## src/rtl/uart_rx_cfg.sv

```systemverilog
// Configurable UART receiver: 2-flop synchronizer, mid-bit sampling,
// optional parity, 1 or 2 stop bits, break/line-low recovery.
module uart_rx_cfg #(
   parameter int CLKS_PER_BIT = 87,
   parameter int DATA_BITS    = 8,
   parameter int PARITY_EN    = 0,
   parameter int PARITY_ODD   = 0,
   parameter int STOP_BITS    = 1
) (
   input  logic                 clk_i,
   input  logic                 rst_ni,
   input  logic                 rx_i,
   output logic                 rx_dv_o,
   output logic [DATA_BITS-1:0] data_o,
   output logic                 parity_err_o,
   output logic                 frame_err_o,
   output logic                 busy_o
);

   localparam int CW = $clog2(CLKS_PER_BIT);
   localparam logic [CW-1:0] C_FULL = CW'(CLKS_PER_BIT - 1);
   localparam logic [CW-1:0] C_HALF = CW'(CLKS_PER_BIT / 2 - 1);
   localparam logic [3:0]    C_LAST = 4'(DATA_BITS - 1);
   localparam logic          L_ODD  = (PARITY_ODD != 0);
   localparam logic          L_PEN  = (PARITY_EN != 0);
   localparam logic          L_STOP = (STOP_BITS == 2);

   typedef enum logic [2:0] {
      S_IDLE, S_START, S_DATA, S_PARITY, S_STOP, S_WAIT_HIGH
   } state_t;

   state_t               r_state;
   state_t               w_next;
   logic                 r_sync1;
   logic                 r_sync2;
   logic [CW-1:0]        r_cnt;
   logic [3:0]           r_bit;
   logic                 r_stop_idx;
   logic [DATA_BITS-1:0] r_shift;
   logic                 r_par_bad;
   logic                 r_stop_bad;
   logic                 r_fin;
   logic                 w_rx_s;
   logic                 w_half;
   logic                 w_full;
   logic                 w_last_stop;
   logic                 w_sample;

   assign w_rx_s      = r_sync2;
   assign w_half      = (r_cnt == C_HALF);
   assign w_full      = (r_cnt == C_FULL);
   assign w_last_stop = (r_stop_idx == L_STOP);
   assign w_sample    = ((r_state == S_START) && w_half) ||
                        ((r_state == S_DATA)   && w_full) ||
                        ((r_state == S_PARITY) && w_full) ||
                        ((r_state == S_STOP)   && w_full);

   always_ff @(posedge clk_i or negedge rst_ni) begin
      if (!rst_ni) begin
         r_sync1 <= 1'b1;
         r_sync2 <= 1'b1;
      end else begin
         r_sync1 <= rx_i;
         r_sync2 <= r_sync1;
      end
   end

   always_ff @(posedge clk_i or negedge rst_ni) begin
      if (!rst_ni) r_state <= S_IDLE;
      else         r_state <= w_next;
   end

   always_comb begin
      w_next = r_state;
      case (r_state)
         S_IDLE:      if (!w_rx_s) w_next = S_START;
         S_START:     if (w_half) w_next = w_rx_s ? S_IDLE : S_DATA;
         S_DATA:      if (w_full && (r_bit == C_LAST))
                         w_next = L_PEN ? S_PARITY : S_STOP;
         S_PARITY:    if (w_full) w_next = S_STOP;
         // Leaving mid-stop-bit lets a back-to-back start edge be seen
         S_STOP:      if (w_full && w_last_stop)
                         w_next = w_rx_s ? S_IDLE : S_WAIT_HIGH;
         S_WAIT_HIGH: if (w_rx_s) w_next = S_IDLE;
         default:     w_next = S_IDLE;
      endcase
   end

   always_comb begin
      busy_o = (r_state != S_IDLE);
   end

   always_ff @(posedge clk_i or negedge rst_ni) begin
      if (!rst_ni) begin
         r_cnt <= '0;
      end else if ((r_state == S_IDLE) || (r_state == S_WAIT_HIGH) ||
                   (w_next != r_state) || w_sample) begin
         r_cnt <= '0;
      end else begin
         r_cnt <= r_cnt + CW'(1);
      end
   end

   always_ff @(posedge clk_i or negedge rst_ni) begin
      if (!rst_ni) begin
         r_bit        <= '0;
         r_stop_idx   <= 1'b0;
         r_shift      <= '0;
         r_par_bad    <= 1'b0;
         r_stop_bad   <= 1'b0;
         r_fin        <= 1'b0;
         rx_dv_o      <= 1'b0;
         data_o       <= '0;
         parity_err_o <= 1'b0;
         frame_err_o  <= 1'b0;
      end else begin
         r_fin   <= 1'b0;
         rx_dv_o <= r_fin;
         if (r_state == S_START) begin
            r_bit      <= '0;
            r_stop_idx <= 1'b0;
            r_par_bad  <= 1'b0;
            r_stop_bad <= 1'b0;
         end
         if ((r_state == S_DATA) && w_full) begin
            r_shift <= {w_rx_s, r_shift[DATA_BITS-1:1]};
            r_bit   <= r_bit + 4'd1;
         end
         if ((r_state == S_PARITY) && w_full) begin
            r_par_bad <= ((^r_shift) ^ w_rx_s) != L_ODD;
         end
         if ((r_state == S_STOP) && w_full) begin
            if (!w_rx_s) r_stop_bad <= 1'b1;
            r_stop_idx <= r_stop_idx + 1'b1;
            if (w_last_stop) r_fin <= 1'b1;
         end
         // Results publish one cycle after the final stop sample
         if (r_fin) begin
            data_o       <= r_shift;
            parity_err_o <= r_par_bad;
            frame_err_o  <= r_stop_bad;
         end
      end
   end

endmodule
```

## config.mk

```make
export PLATFORM = ihp-sg13g2
export DESIGN_NAME = uart_rx_cfg
export DESIGN_NICKNAME = d
export VERILOG_FILES = /design/src/rtl/uart_rx_cfg.sv
export SDC_FILE = /design/constraint.sdc
export NUM_CORES = 1
export LEC_CHECK = 0
export BUFFER_PORTS_ARGS = -buffer_cell sg13g2_buf_4
export CAP_MARGIN = 25
export CORE_MARGIN = 25
export CORE_UTILIZATION = 41
export DETAILED_ROUTE_END_ITERATION = 12
export PLACE_DENSITY = 0.61
export SETUP_SLACK_MARGIN = 0.1
export SLEW_MARGIN = 10
export SYNTH_ARGS = -nofsm -noshare
export SYNTH_HDL_FRONTEND = slang
export SYNTH_SLANG_ARGS = --single-unit
```

## constraint.sdc

```tcl
create_clock -name clk_i -period 1.7 [get_ports clk_i]
set_clock_uncertainty 0.15 [all_clocks]
set_input_delay 0.51 -clock clk_i [delete_from_list [all_inputs] [get_ports clk_i]]
set_output_delay 0.51 -clock clk_i [all_outputs]
set_load 0.05 [all_outputs]
```

==> summary.md, run 1 <==
| Metric | Value |
|---|---|
| Clock latency at the later pin of the worst-skew pair | `0.23 ns` |
| Max Freq | `0.682 GHz` |
| FF+latch count, synth | `39` |
| Metal3 WL | `2.04 mm` |
| Vias per Instance | `6.48` |
| Hold-fix buffers, CTS | `0` |
| Die Y | `139 um` |
| Detailed-route DRC error count | `0` |
| Routed len/inst | `25.3 um` |
| Avg Cell Area, Syn | `20.3 um^2` |
| Mapped Area | `~3200 um^2` |
| Switching Fraction | `a little under a fifth` |
| Post-synth top area cell | `dfrbpq_1` |
| Antenna viol nets, final | `0` |
| Post-CTS Setup Bufs | `0` |
| Final Hold Fails | `0` |
| GPL Wtd Cong | `just under 0.5` |
| Critical path, cell by cell | `nand4_1 > or4_1 > nor3_2 > mux2_1` |
| Slew headroom | `85.5%` |
| Placed Area | `3470 um^2` |
| Post-CTS sizing | `0` |
| WP data required | `1.66 ns` |
| Comb pwr share | `under 10%` |
| Worst Max-Slew Pin Slew | `0.365 ns` |
| Internal | `1.60 mW` |
| Port Buf Inserts | `14` |
| HPWL reported at the end of detailed placement | `3.65 mm` |
| Vias | `approximately 1200` |
| Hold Path Sink | `r_sync2` |
| Metal4 wire len | `between 60 and 70 um` |
| Share of cells above drive strength 1 | `14.3%` |
| Hold Path Origin | `r_sync1` |
| Worst Setup Start Kind | `flop` |
| # IOs | `15` |
| Syn Nets | `162` |
| # rows | `23` |
| Core ar. | `7680 um^2` |
| Status | `completed` |
| Bufs on Longest Clock Path | `2` |
| Tcrit/Tclk final | `86.2%` |
| Total power | `1.97 mW` |
| Initial cell density of the core | `42.1%` |
| Post-route setup slack | `0.234 ns` |
| Worst path depth | `4` |
| Compound-cell area share of the yosys netlist | `under 10%` |
| Multiplexer share of the synthesized area | `about a tenth` |
| Mapped Cells | `around 160` |
| Sequential fraction of design power | `70.9%` |
| Distinct cells, synth | `26` |
| Fin crit period | `1.47 ns` |
| Hold Path Class | `reg2reg` |
| Commonest non-fill, non-tap cell in the layout | `dfrbpq_1` |
| DRT Metal2 WL | `2.67 mm` |
| Pins Over Slew Limit | `0` |
| Reg-to-Reg Start | `r_cnt[4]` |
| Die width | `139 um` |
| Max-fanout violation count | `0` |
| Area grow syn2layout | `11.4%` |
| Pwr dens | `around 550 nW/um^2` |
| Setup CP Type | `reg2reg` |
| TNS Setup | `0 ns` |
| CTS buffer count | `9` |
| Core Util, Final | `47.0%` |
| Clock Root Buffer | `buf_4` |
| Iteration-0 DRC Markers | `95` |
| Hold Slack | `0.0434 ns` |
| Switching pwr | `0.360 mW` |
| Final Cell Area | `3610 um^2` |
| Total die area | `19300 um^2` |
| First-pass GRT wire length | `7.79 mm` |
| H-tree levels | `3` |
| Ranking of synthesized cells by area | `dfrbpq_1, mux2_1, xnor2_1` |
| GRT overflow | `0` |
| Maxcap violations | `0` |
| Detailed Route WL | `4.78 mm` |
| NumNets Final | `~190` |
| Initial antenna violation count | `0` |
| Xor/xnor share of the synthesized area | `6.73%` |
| CTS tree | `built` |
| Synth warnings | `1` |
| Register area share after synthesis | `59.1%` |
| Crit path largest cell delay | `0.28 ns` |
| Final setup vio count | `0` |
| DRT Pass-1 Iters | `4` |
| Critical Path AT | `1.42 ns` |
| Clk slew on worst S/H paths | `0.04 ns` |
| Pleak | `274 nW` |
| Most frequent cells in the layout | `dfrbpq_1, buf_4, mux2_1, nor2_1, o21ai_1` |
| Largest family of logic cells by synthesized area | `simple AND/OR/NAND/NOR gates` |
| Placed cells | `179` |
| Largest net degree at the start of global routing | `9` |
| Critical R2R Capture | `r_shift[3]` |
| VDD IR-drop max | `3.05 mV` |
| RSZ-0062 raised after global routing | `no` |
| Critical path peak fanout | `7` |
| Layout Cells excl Fill | `189` |
| Flop2flop setup slack | `0.23 ns` |
| Sink Count | `39` |
| Worst R2R Path Depth | `4` |
| Top cell type's share of synthesized area | `59.1%` |
| Total GRT Usage | `3.64%` |
| Buf/Inv on CP | `0` |
| Tap Cells | `0` |
| Clk pwr share | `20.0%` |
| Simple-gate share of the synthesized area | `between 10% and 20%` |
| Vias in the first global route | `1232` |
| Worst setup EP type | `flop` |
| Hold depth | `0` |
| Worst path top cell family by delay | `simple AND/OR/NAND/NOR gates` |
| Slowest CP cell | `nor3_2` |
| N_diodes | `0` |
| Pre-CTS setup slack | `0.252 ns` |
==> Yosys cell counts (all sizes together) <==
library cell	count
or4	1
and3	1
dfrbpq	39
nor4	2
o21ai	15
nand3b	2
nor2b	3
or3	2
mux2	17
xnor2	11
nand3	7
nand2b	2
a22oi	3
and2	3
nor2	16
xor2	4
nor3	2
buf	6
inv	5
a21oi	5
nand4	4
nand2	9
==> cell families (layout without fill, tap and decap cells) <==
family                 Yosys count  count (layout)
AND/OR/NAND/NOR                 54              54
multiplexers                    17              17
XOR/XNOR                        15              15
AO/OA/AOI/OAI                   23              23
buffers and inverters           11              41
flip-flops                      39              39
==> layout make-up <==
type,count,area (um^2)
clock buffer,9,131
clock inverter,1,5.44
fill,440,4070
inverter,5,27.2
multi-input combinational,109,1240
sequential,39,1910
timing repair buffer,26,294
==> state kept, by name (all words and copies together), names as in the netlist <==
signal,count
data_o,8
frame_err_o,1
parity_err_o,1
r_bit,4
r_cnt,7
r_fin,1
r_par_bad,1
r_shift,8
r_state,3
r_stop_bad,1
r_stop_idx,1
r_sync1,1
r_sync2,1
rx_dv_o,1
==> metal layers <==
metal   track usage [%]  share of wire (%)  vias to the layer above
Metal4                0                1.4                        0
Metal5                0                  0                        -
Metal2             9.60                 56                      563
Metal1                -                  -                      643
Metal3             5.45                 43                       19
==> power by group through the flow <==
stage / Clock (mW) / Combinational (mW) / Sequential [mW]
after floorplan: 0 / 0.128 / 1.39
after global placement: 0 / 0.174 / 1.40
after detailed placement: 0 / 0.178 / 1.41
after CTS: 0.404 / 0.180 / 1.39
after global routing: 0.437 / 0.200 / 1.40
final: 0.394 / 0.178 / 1.39
==> worst max path at each step <==
stage              from         end  slack, ns
2_1_floorplan  r_cnt[4]  r_shift[0]       0.39
3_3_place_gp   r_cnt[4]    r_bit[2]       0.30
3_5_place_dp   r_cnt[4]  r_shift[3]       0.25
4_1_cts        r_cnt[4]    r_bit[0]       0.24
5_1_grt        r_cnt[4]  r_shift[2]       0.14
6_report       r_cnt[4]  r_shift[3]       0.23
Power figures use the tool's default switching activity.
==> run 2: changes to the inputs <==
CORE_MARGIN = unset   (was 25)
==> summary.md, run 2 (synthesized netlist as in run 1, its figures left out) <==
| Metric | Value |
|---|---|
| Status | `completed (unchanged)` |
| Clk pwr share | `19.9% (was 20.0%)` |
| Clk slew on worst S/H paths | `0.05 ns (was 0.04 ns)` |
| Setup CP Type | `reg2reg (unchanged)` |
| Initial cell density of the core | `42.1% (unchanged)` |
| Sequential fraction of design power | `71.1% (was 70.9%)` |
| GPL Wtd Cong | `0.465 (was 0.485)` |
| TNS Setup | `0 ns (unchanged)` |
| Tcrit/Tclk final | `87.2% (was 86.2%)` |
| Hold Path Class | `reg2reg (unchanged)` |
| Detailed Route WL | `4.51 mm (was 4.78 mm)` |
| Switching Fraction | `18.1% (was 18.3%)` |
| RSZ-0062 raised after global routing | `no (unchanged)` |
| Core ar. | `7680 um^2 (unchanged)` |
| Post-CTS Setup Bufs | `0 (unchanged)` |
| NumNets Final | `194 (was 193)` |
| Largest net degree at the start of global routing | `9 (unchanged)` |
| Reg-to-Reg Start | `r_cnt[4] (unchanged)` |
| Antenna viol nets, final | `0 (unchanged)` |
| Critical R2R Capture | `r_bit[2] (was r_shift[3])` |
| Maxcap violations | `0 (unchanged)` |
| Hold-fix buffers, CTS | `0 (unchanged)` |
| Flop2flop setup slack | `0.22 ns (was 0.23 ns)` |
| Final Hold Fails | `0 (unchanged)` |
| Pwr dens | `543 nW/um^2 (was 545 nW/um^2)` |
| Pleak | `274 nW (about the same)` |
| Final setup vio count | `0 (unchanged)` |
| Pins Over Slew Limit | `0 (unchanged)` |
| Vias | `1180 (was 1225)` |
| Worst setup EP type | `flop (unchanged)` |
| Post-CTS sizing | `0 (unchanged)` |
| DRT Pass-1 Iters | `4 (unchanged)` |
| Vias per Instance | `6.21 (was 6.48)` |
| Die Y | `124 um (was 139 um)` |
| Bufs on Longest Clock Path | `2 (unchanged)` |
| Switching pwr | `0.355 mW (was 0.360 mW)` |
| Vias in the first global route | `1212 (was 1232)` |
| Total GRT Usage | `4.47% (was 3.64%)` |
| N_diodes | `0 (unchanged)` |
| Clock Root Buffer | `buf_4 (unchanged)` |
| CTS buffer count | `9 (unchanged)` |
| Buf/Inv on CP | `1 (was 0)` |
| Internal | `1.60 mW (about the same)` |
| Worst path top cell family by delay | `simple AND/OR/NAND/NOR gates (unchanged)` |
| VDD IR-drop max | `6.10 mV (was 3.05 mV)` |
| Die width | `124 um (was 139 um)` |
| HPWL reported at the end of detailed placement | `3.37 mm (was 3.65 mm)` |
| Worst Setup Start Kind | `flop (unchanged)` |
| Crit path largest cell delay | `0.27 ns (was 0.28 ns)` |
| Sink Count | `39 (unchanged)` |
| Port Buf Inserts | `14 (unchanged)` |
| Hold Path Sink | `r_sync2 (unchanged)` |
| Critical path peak fanout | `8 (was 7)` |
| Fin crit period | `1.48 ns (was 1.47 ns)` |
| Detailed-route DRC error count | `0 (unchanged)` |
| Routed len/inst | `23.7 um (was 25.3 um)` |
| Critical Path AT | `1.43 ns (was 1.42 ns)` |
| # rows | `23 (unchanged)` |
| Max Freq | `0.674 GHz (was 0.682 GHz)` |
| Clock latency at the later pin of the worst-skew pair | `0.23 ns (about the same)` |
| Total die area | `15300 um^2 (was 19300 um^2)` |
| Worst Max-Slew Pin Slew | `0.385 ns (was 0.365 ns)` |
| Worst R2R Path Depth | `6 (was 4)` |
| Hold Path Origin | `r_sync1 (unchanged)` |
| Share of cells above drive strength 1 | `13.2% (was 14.3%)` |
| Commonest non-fill, non-tap cell in the layout | `dfrbpq_1 (unchanged)` |
| Biggest regs | `data_o x8, r_shift x8, r_cnt x7 (unchanged)` |
| Comb pwr share | `9.0% (about the same)` |
| Most frequent cells in the layout | `dfrbpq_1, buf_4, mux2_1, nor2_1, o21ai_1 (unchanged)` |
| Critical path, cell by cell | `nand4_1 > or4_1 > or3_1 > buf_1 > nand3_1 > o21ai_1 (was nand4_1 > or4_1 > nor3_2 > mux2_1)` |
| WP data required | `1.65 ns (was 1.66 ns)` |
| Area grow syn2layout | `11.6% (was 11.4%)` |
| H-tree levels | `3 (unchanged)` |
| Initial antenna violation count | `0 (unchanged)` |
| # IOs | `15 (unchanged)` |
| GRT overflow | `0 (unchanged)` |
| Tap Cells | `0 (unchanged)` |
| Slowest CP cell | `or4_1 (was nor3_2)` |
| Max-fanout violation count | `0 (unchanged)` |
| Core Util, Final | `47.0% (about the same)` |
| First-pass GRT wire length | `7.54 mm (was 7.79 mm)` |
| Slew headroom | `84.6% (was 85.5%)` |
| Iteration-0 DRC Markers | `89 (was 95)` |
| Hold depth | `0 (unchanged)` |
| CTS tree | `built (unchanged)` |
[run 2: cell count changes in the layout (fill, tap and decap cells not counted)]
cell / change
buf_1: +3
buf_2: -2
[run 2: layer usage]
layer / wire length [um] / share of wire [%] / GRT usage, %
Metal2: 2510 / 56 / 11.9
Metal3: 1890 / 42 / 6.68
Metal4: 106 / 2.4 / 0
Metal5: 0 / 0 / 0
[run 2: per-stage QoR]
| step | cells | hold WS, ns | power (mW) | setup slack, ns | instance area [um^2] |
|---|---|---|---|---|---|
| 4_1_cts | 190 | 0.0455 | 1.97 | 0.222 | 3610 |
| 2_1_floorplan | 159 | 0.0336 | 1.52 | 0.390 | 3240 |
| 3_3_place_gp | 180 | 0.0351 | 1.58 | 0.295 | 3470 |
| 6_report | 190 | 0.0429 | 1.96 | 0.217 | 3610 |
| 5_1_grt | 190 | 0.0499 | 2.04 | 0.126 | 3610 |
| 3_5_place_dp | 180 | 0.0362 | 1.58 | 0.256 | 3470 |
[run 2: layout make-up]
class                           count  area (um^2)
Timing Repair Buffer               27          298
Fill cell                         437         4070
Inverter                            5         27.2
Clock buffer                        9          131
Multi-Input combinational cell    109         1240
Clock inverter                      1         5.44
Sequential cell                    39         1910
[run 2: worst max path at each step]
| stage | startpoint | endpoint | slack (ns) | cells after the start |
|---|---|---|---|---|
| floorplan | r_cnt[4] | r_shift[0] | 0.39 | 5 |
| global placement | r_cnt[4] | r_bit[2] | 0.30 | 6 |
| detailed placement | r_cnt[4] | r_bit[2] | 0.26 | 6 |
| CTS | r_cnt[4] | r_bit[2] | 0.22 | 5 |
| global route | r_cnt[4] | r_bit[2] | 0.13 | 5 |
| finish | r_cnt[4] | r_bit[2] | 0.22 | 6 |
[run 2: power groups by stage]
stage / clock (mW) / sequential (mW) / combinational (mW)
global route: 0.436 / 1.40 / 0.203
CTS: 0.400 / 1.39 / 0.179
floorplan: 0 / 1.39 / 0.128
detailed placement: 0 / 1.41 / 0.176
finish: 0.389 / 1.39 / 0.177
global placement: 0 / 1.40 / 0.173
==> run 3: changes to the inputs <==
--- a/config.mk
+++ b/config.mk
@@ -8,7 +8,8 @@
 export BUFFER_PORTS_ARGS = -buffer_cell sg13g2_buf_4
 export CAP_MARGIN = 25
+export CORE_ASPECT_RATIO = 1.4
 export CORE_UTILIZATION = 41
 export DETAILED_ROUTE_END_ITERATION = 12
-export PLACE_DENSITY = 0.61
+export PLACE_DENSITY = 0.63
 export SETUP_SLACK_MARGIN = 0.1
 export SLEW_MARGIN = 10
==> constraint.sdc (replaced) <==
create_clock -name clk_i -period 1.2 [get_ports clk_i]
set_clock_uncertainty 0.15 [all_clocks]
set_input_delay 0.36 -clock clk_i [delete_from_list [all_inputs] [get_ports clk_i]]
set_output_delay 0.36 -clock clk_i [all_outputs]
set_load 0.02 [all_outputs]
==> summary.md, run 3 (synthesized netlist as in run 1, its figures left out) <==
| Metric | Value |
|---|---|
| N_diodes | `0 (unchanged)` |
| Bufs on Longest Clock Path | `2 (unchanged)` |
| Detailed-route DRC error count | `0 (unchanged)` |
| Port Buf Inserts | `14 (unchanged)` |
| First-pass GRT wire length | `8.21 mm (was 7.54 mm)` |
| Fin crit period | `1.19 ns (was 1.48 ns)` |
| HPWL reported at the end of detailed placement | `3.72 mm (was 3.37 mm)` |
| Die width | `110 um (was 124 um)` |
| Status | `completed (unchanged)` |
| Max Freq | `0.838 GHz (was 0.674 GHz)` |
| Final setup vio count | `0 (unchanged)` |
| Worst R2R Path Depth | `7 (was 6)` |
| Routed len/inst | `23.1 um (was 23.7 um)` |
| Worst Setup Start Kind | `flop (unchanged)` |
| Vias | `1315 (was 1180)` |
| Vias in the first global route | `1279 (was 1212)` |
| Metal4 wire len | `239 um (was 106 um)` |
| Largest net degree at the start of global routing | `9 (unchanged)` |
| Pins Over Slew Limit | `0 (unchanged)` |
| Slew headroom | `92.5% (was 84.6%)` |
| RSZ-0062 raised after global routing | `yes (was no)` |
| Reg-to-Reg Start | `r_cnt[2] (was r_cnt[4])` |
| Clock Root Buffer | `buf_4 (unchanged)` |
| Worst Max-Slew Pin Slew | `0.187 ns (was 0.385 ns)` |
| Initial antenna violation count | `0 (unchanged)` |
| Final Hold Fails | `0 (unchanged)` |
| Total die area | `15400 um^2 (was 15300 um^2)` |
| CTS tree | `built (unchanged)` |
| GPL Wtd Cong | `0.440 (was 0.465)` |
| H-tree levels | `3 (unchanged)` |
| Hold depth | `0 (unchanged)` |
| GRT overflow | `0 (unchanged)` |
| Iteration-0 DRC Markers | `120 (was 89)` |
| Critical R2R Capture | `r_state[0] (was r_bit[2])` |
| DRT Pass-1 Iters | `4 (unchanged)` |
| Initial cell density of the core | `42.6% (was 42.1%)` |
| Tap Cells | `0 (unchanged)` |
| Die Y | `140 um (was 124 um)` |
| CTS buffer count | `9 (unchanged)` |
| Worst setup EP type | `flop (unchanged)` |
| Flop2flop setup slack | `0.006 ns (was 0.22 ns)` |
| # rows | `27 (was 23)` |
| Pleak | `250 nW (was 274 nW)` |
| Biggest regs | `data_o x8, r_shift x8, r_cnt x7 (unchanged)` |
| Most frequent cells in the layout | `buf_1, dfrbpq_1, buf_4, mux2_1, o21ai_1 (was dfrbpq_1, buf_4, mux2_1, nor2_1, o21ai_1)` |
| Maxcap violations | `0 (unchanged)` |
| Hold Path Origin | `r_sync1 (unchanged)` |
| Max-fanout violation count | `0 (unchanged)` |
| Area grow syn2layout | `23.8% (was 11.6%)` |
| # IOs | `15 (unchanged)` |
| NumNets Final | `220 (was 194)` |
| VDD IR-drop max | `8.81 mV (was 6.10 mV)` |
| Antenna viol nets, final | `0 (unchanged)` |
| Sink Count | `39 (unchanged)` |
| Critical path peak fanout | `7 (was 8)` |
| Total GRT Usage | `4.99% (was 4.47%)` |
| Hold Path Sink | `r_sync2 (unchanged)` |
| WP data required | `1.15 ns (was 1.65 ns)` |
| Tcrit/Tclk final | `99.5% (was 87.2%)` |
| Pwr dens | `749 nW/um^2 (was 543 nW/um^2)` |
| Detailed Route WL | `5.12 mm (was 4.51 mm)` |
| Pre-CTS setup slack | `0.00836 ns (was 0.256 ns)` |
| Vias per Instance | `5.92 (was 6.21)` |
| Metal3 WL | `1.88 mm (was 1.89 mm)` |
| Post-route setup slack | `0.00647 ns (was 0.217 ns)` |
| Share of cells above drive strength 1 | `25.7% (was 13.2%)` |
| Clock latency at the later pin of the worst-skew pair | `0.23 ns (about the same)` |
| Critical Path AT | `1.14 ns (was 1.43 ns)` |
| Clk slew on worst S/H paths | `0.04 ns (was 0.05 ns)` |
| Total power | `3.00 mW (was 1.96 mW)` |
| Hold Path Class | `reg2reg (unchanged)` |
| DRT Metal2 WL | `3.01 mm (was 2.51 mm)` |
| Setup CP Type | `reg2reg (unchanged)` |
| Core ar. | `7590 um^2 (was 7680 um^2)` |
==> run 3: cell count changes in the layout (fill, tap and decap cells not counted) <==
| cell | previous run | this run |
|---|---|---|
| dfrbpq_1 | 39 | 33 |
| buf_1 | 13 | 33 |
| buf_8 | 0 | 3 |
| nor2_1 | 16 | 7 |
| dfrbpq_2 | 0 | 6 |
| nor4_1 | 1 | 0 |
| buf_2 | 0 | 5 |
| a21oi_1 | 5 | 1 |
| buf_4 | 23 | 27 |
| nor2_2 | 0 | 9 |
| a21oi_2 | 0 | 4 |
| nor4_2 | 1 | 2 |
==> run 3: worst max-delay path, cell delays in order, from the launching register on <==
cell and delay, ns:
dfrbpq_2 0.19, nand4_1 0.12, buf_1 0.10, nor4_2 0.09, buf_4 0.15, and3_1 0.14
a22oi_1 0.07, o21ai_1 0.05
==> run 3: stage by stage <==
step                hold WS, ns  instance area [um^2]  setup TNS (ns)  instances  utilization (%)
floorplan                0.0336                  3250          -0.360        159                -
global placement         0.0349                  3660               0        198             48.2
finish                   0.0380                  4000               0        222             52.7
global route             0.0494                  4000          -0.810        222             52.7
detailed placement       0.0342                  3660               0        198             48.2
CTS                      0.0399                  3960               0        217             52.2
==> run 3: what timing repair did <==
item | CTS | global route
gates resized for setup | 19 | 3
pin swaps | 6 | 11
endpoints found under the setup margin | 25 | 27
setup buffers | 3 | 5
hold buffers | 0 | 0
==> run 3: worst max path at each step <==
| stage | from | to | depth (start not counted) | slack [ns] |
|---|---|---|---|---|
| finish | r_cnt[2] | r_state[0] | 7 | 0.006 |
| CTS | r_cnt[2] | r_shift[5] | 5 | 0.0005 |
| global placement | r_cnt[6] | r_shift[5] | 5 | 0.04 |
| detailed placement | r_cnt[2] | r_shift[5] | 5 | 0.008 |
| floorplan | r_cnt[6] | r_shift[0] | 5 | -0.07 |
| global route | r_cnt[6] | r_bit[1] | 6 | -0.08 |
==> run 3: routing by layer <==
layer | global-route usage (%) | up-vias | part of all wire, %
Metal5 | 0 | - | 0
Metal4 | 0.126 | 0 | 4.7
Metal3 | 6.31 | 41 | 37
Metal2 | 14.7 | 565 | 59
Metal1 | - | 709 | -
==> run 3: final cells by class <==
type / instances / area [um^2]
fillers: 413 / 3590
flip-flops and latches: 39 / 1920
multi-input cells: 109 / 1300
repair buffers: 53 / 573
clock buffers: 15 / 174
inverters: 5 / 27.2
clock inverters: 1 / 5.44
==> run 3: report_power, final <==
| group | internal (mW) | switching, mW | total (mW) |
|---|---|---|---|
| Combinational | 0.195 | 0.232 | 0.428 |
| Sequential | 1.90 | 0.0486 | 1.95 |
| Clock | 0.333 | 0.290 | 0.623 |
| Total | 2.43 | 0.571 | 3.00 |
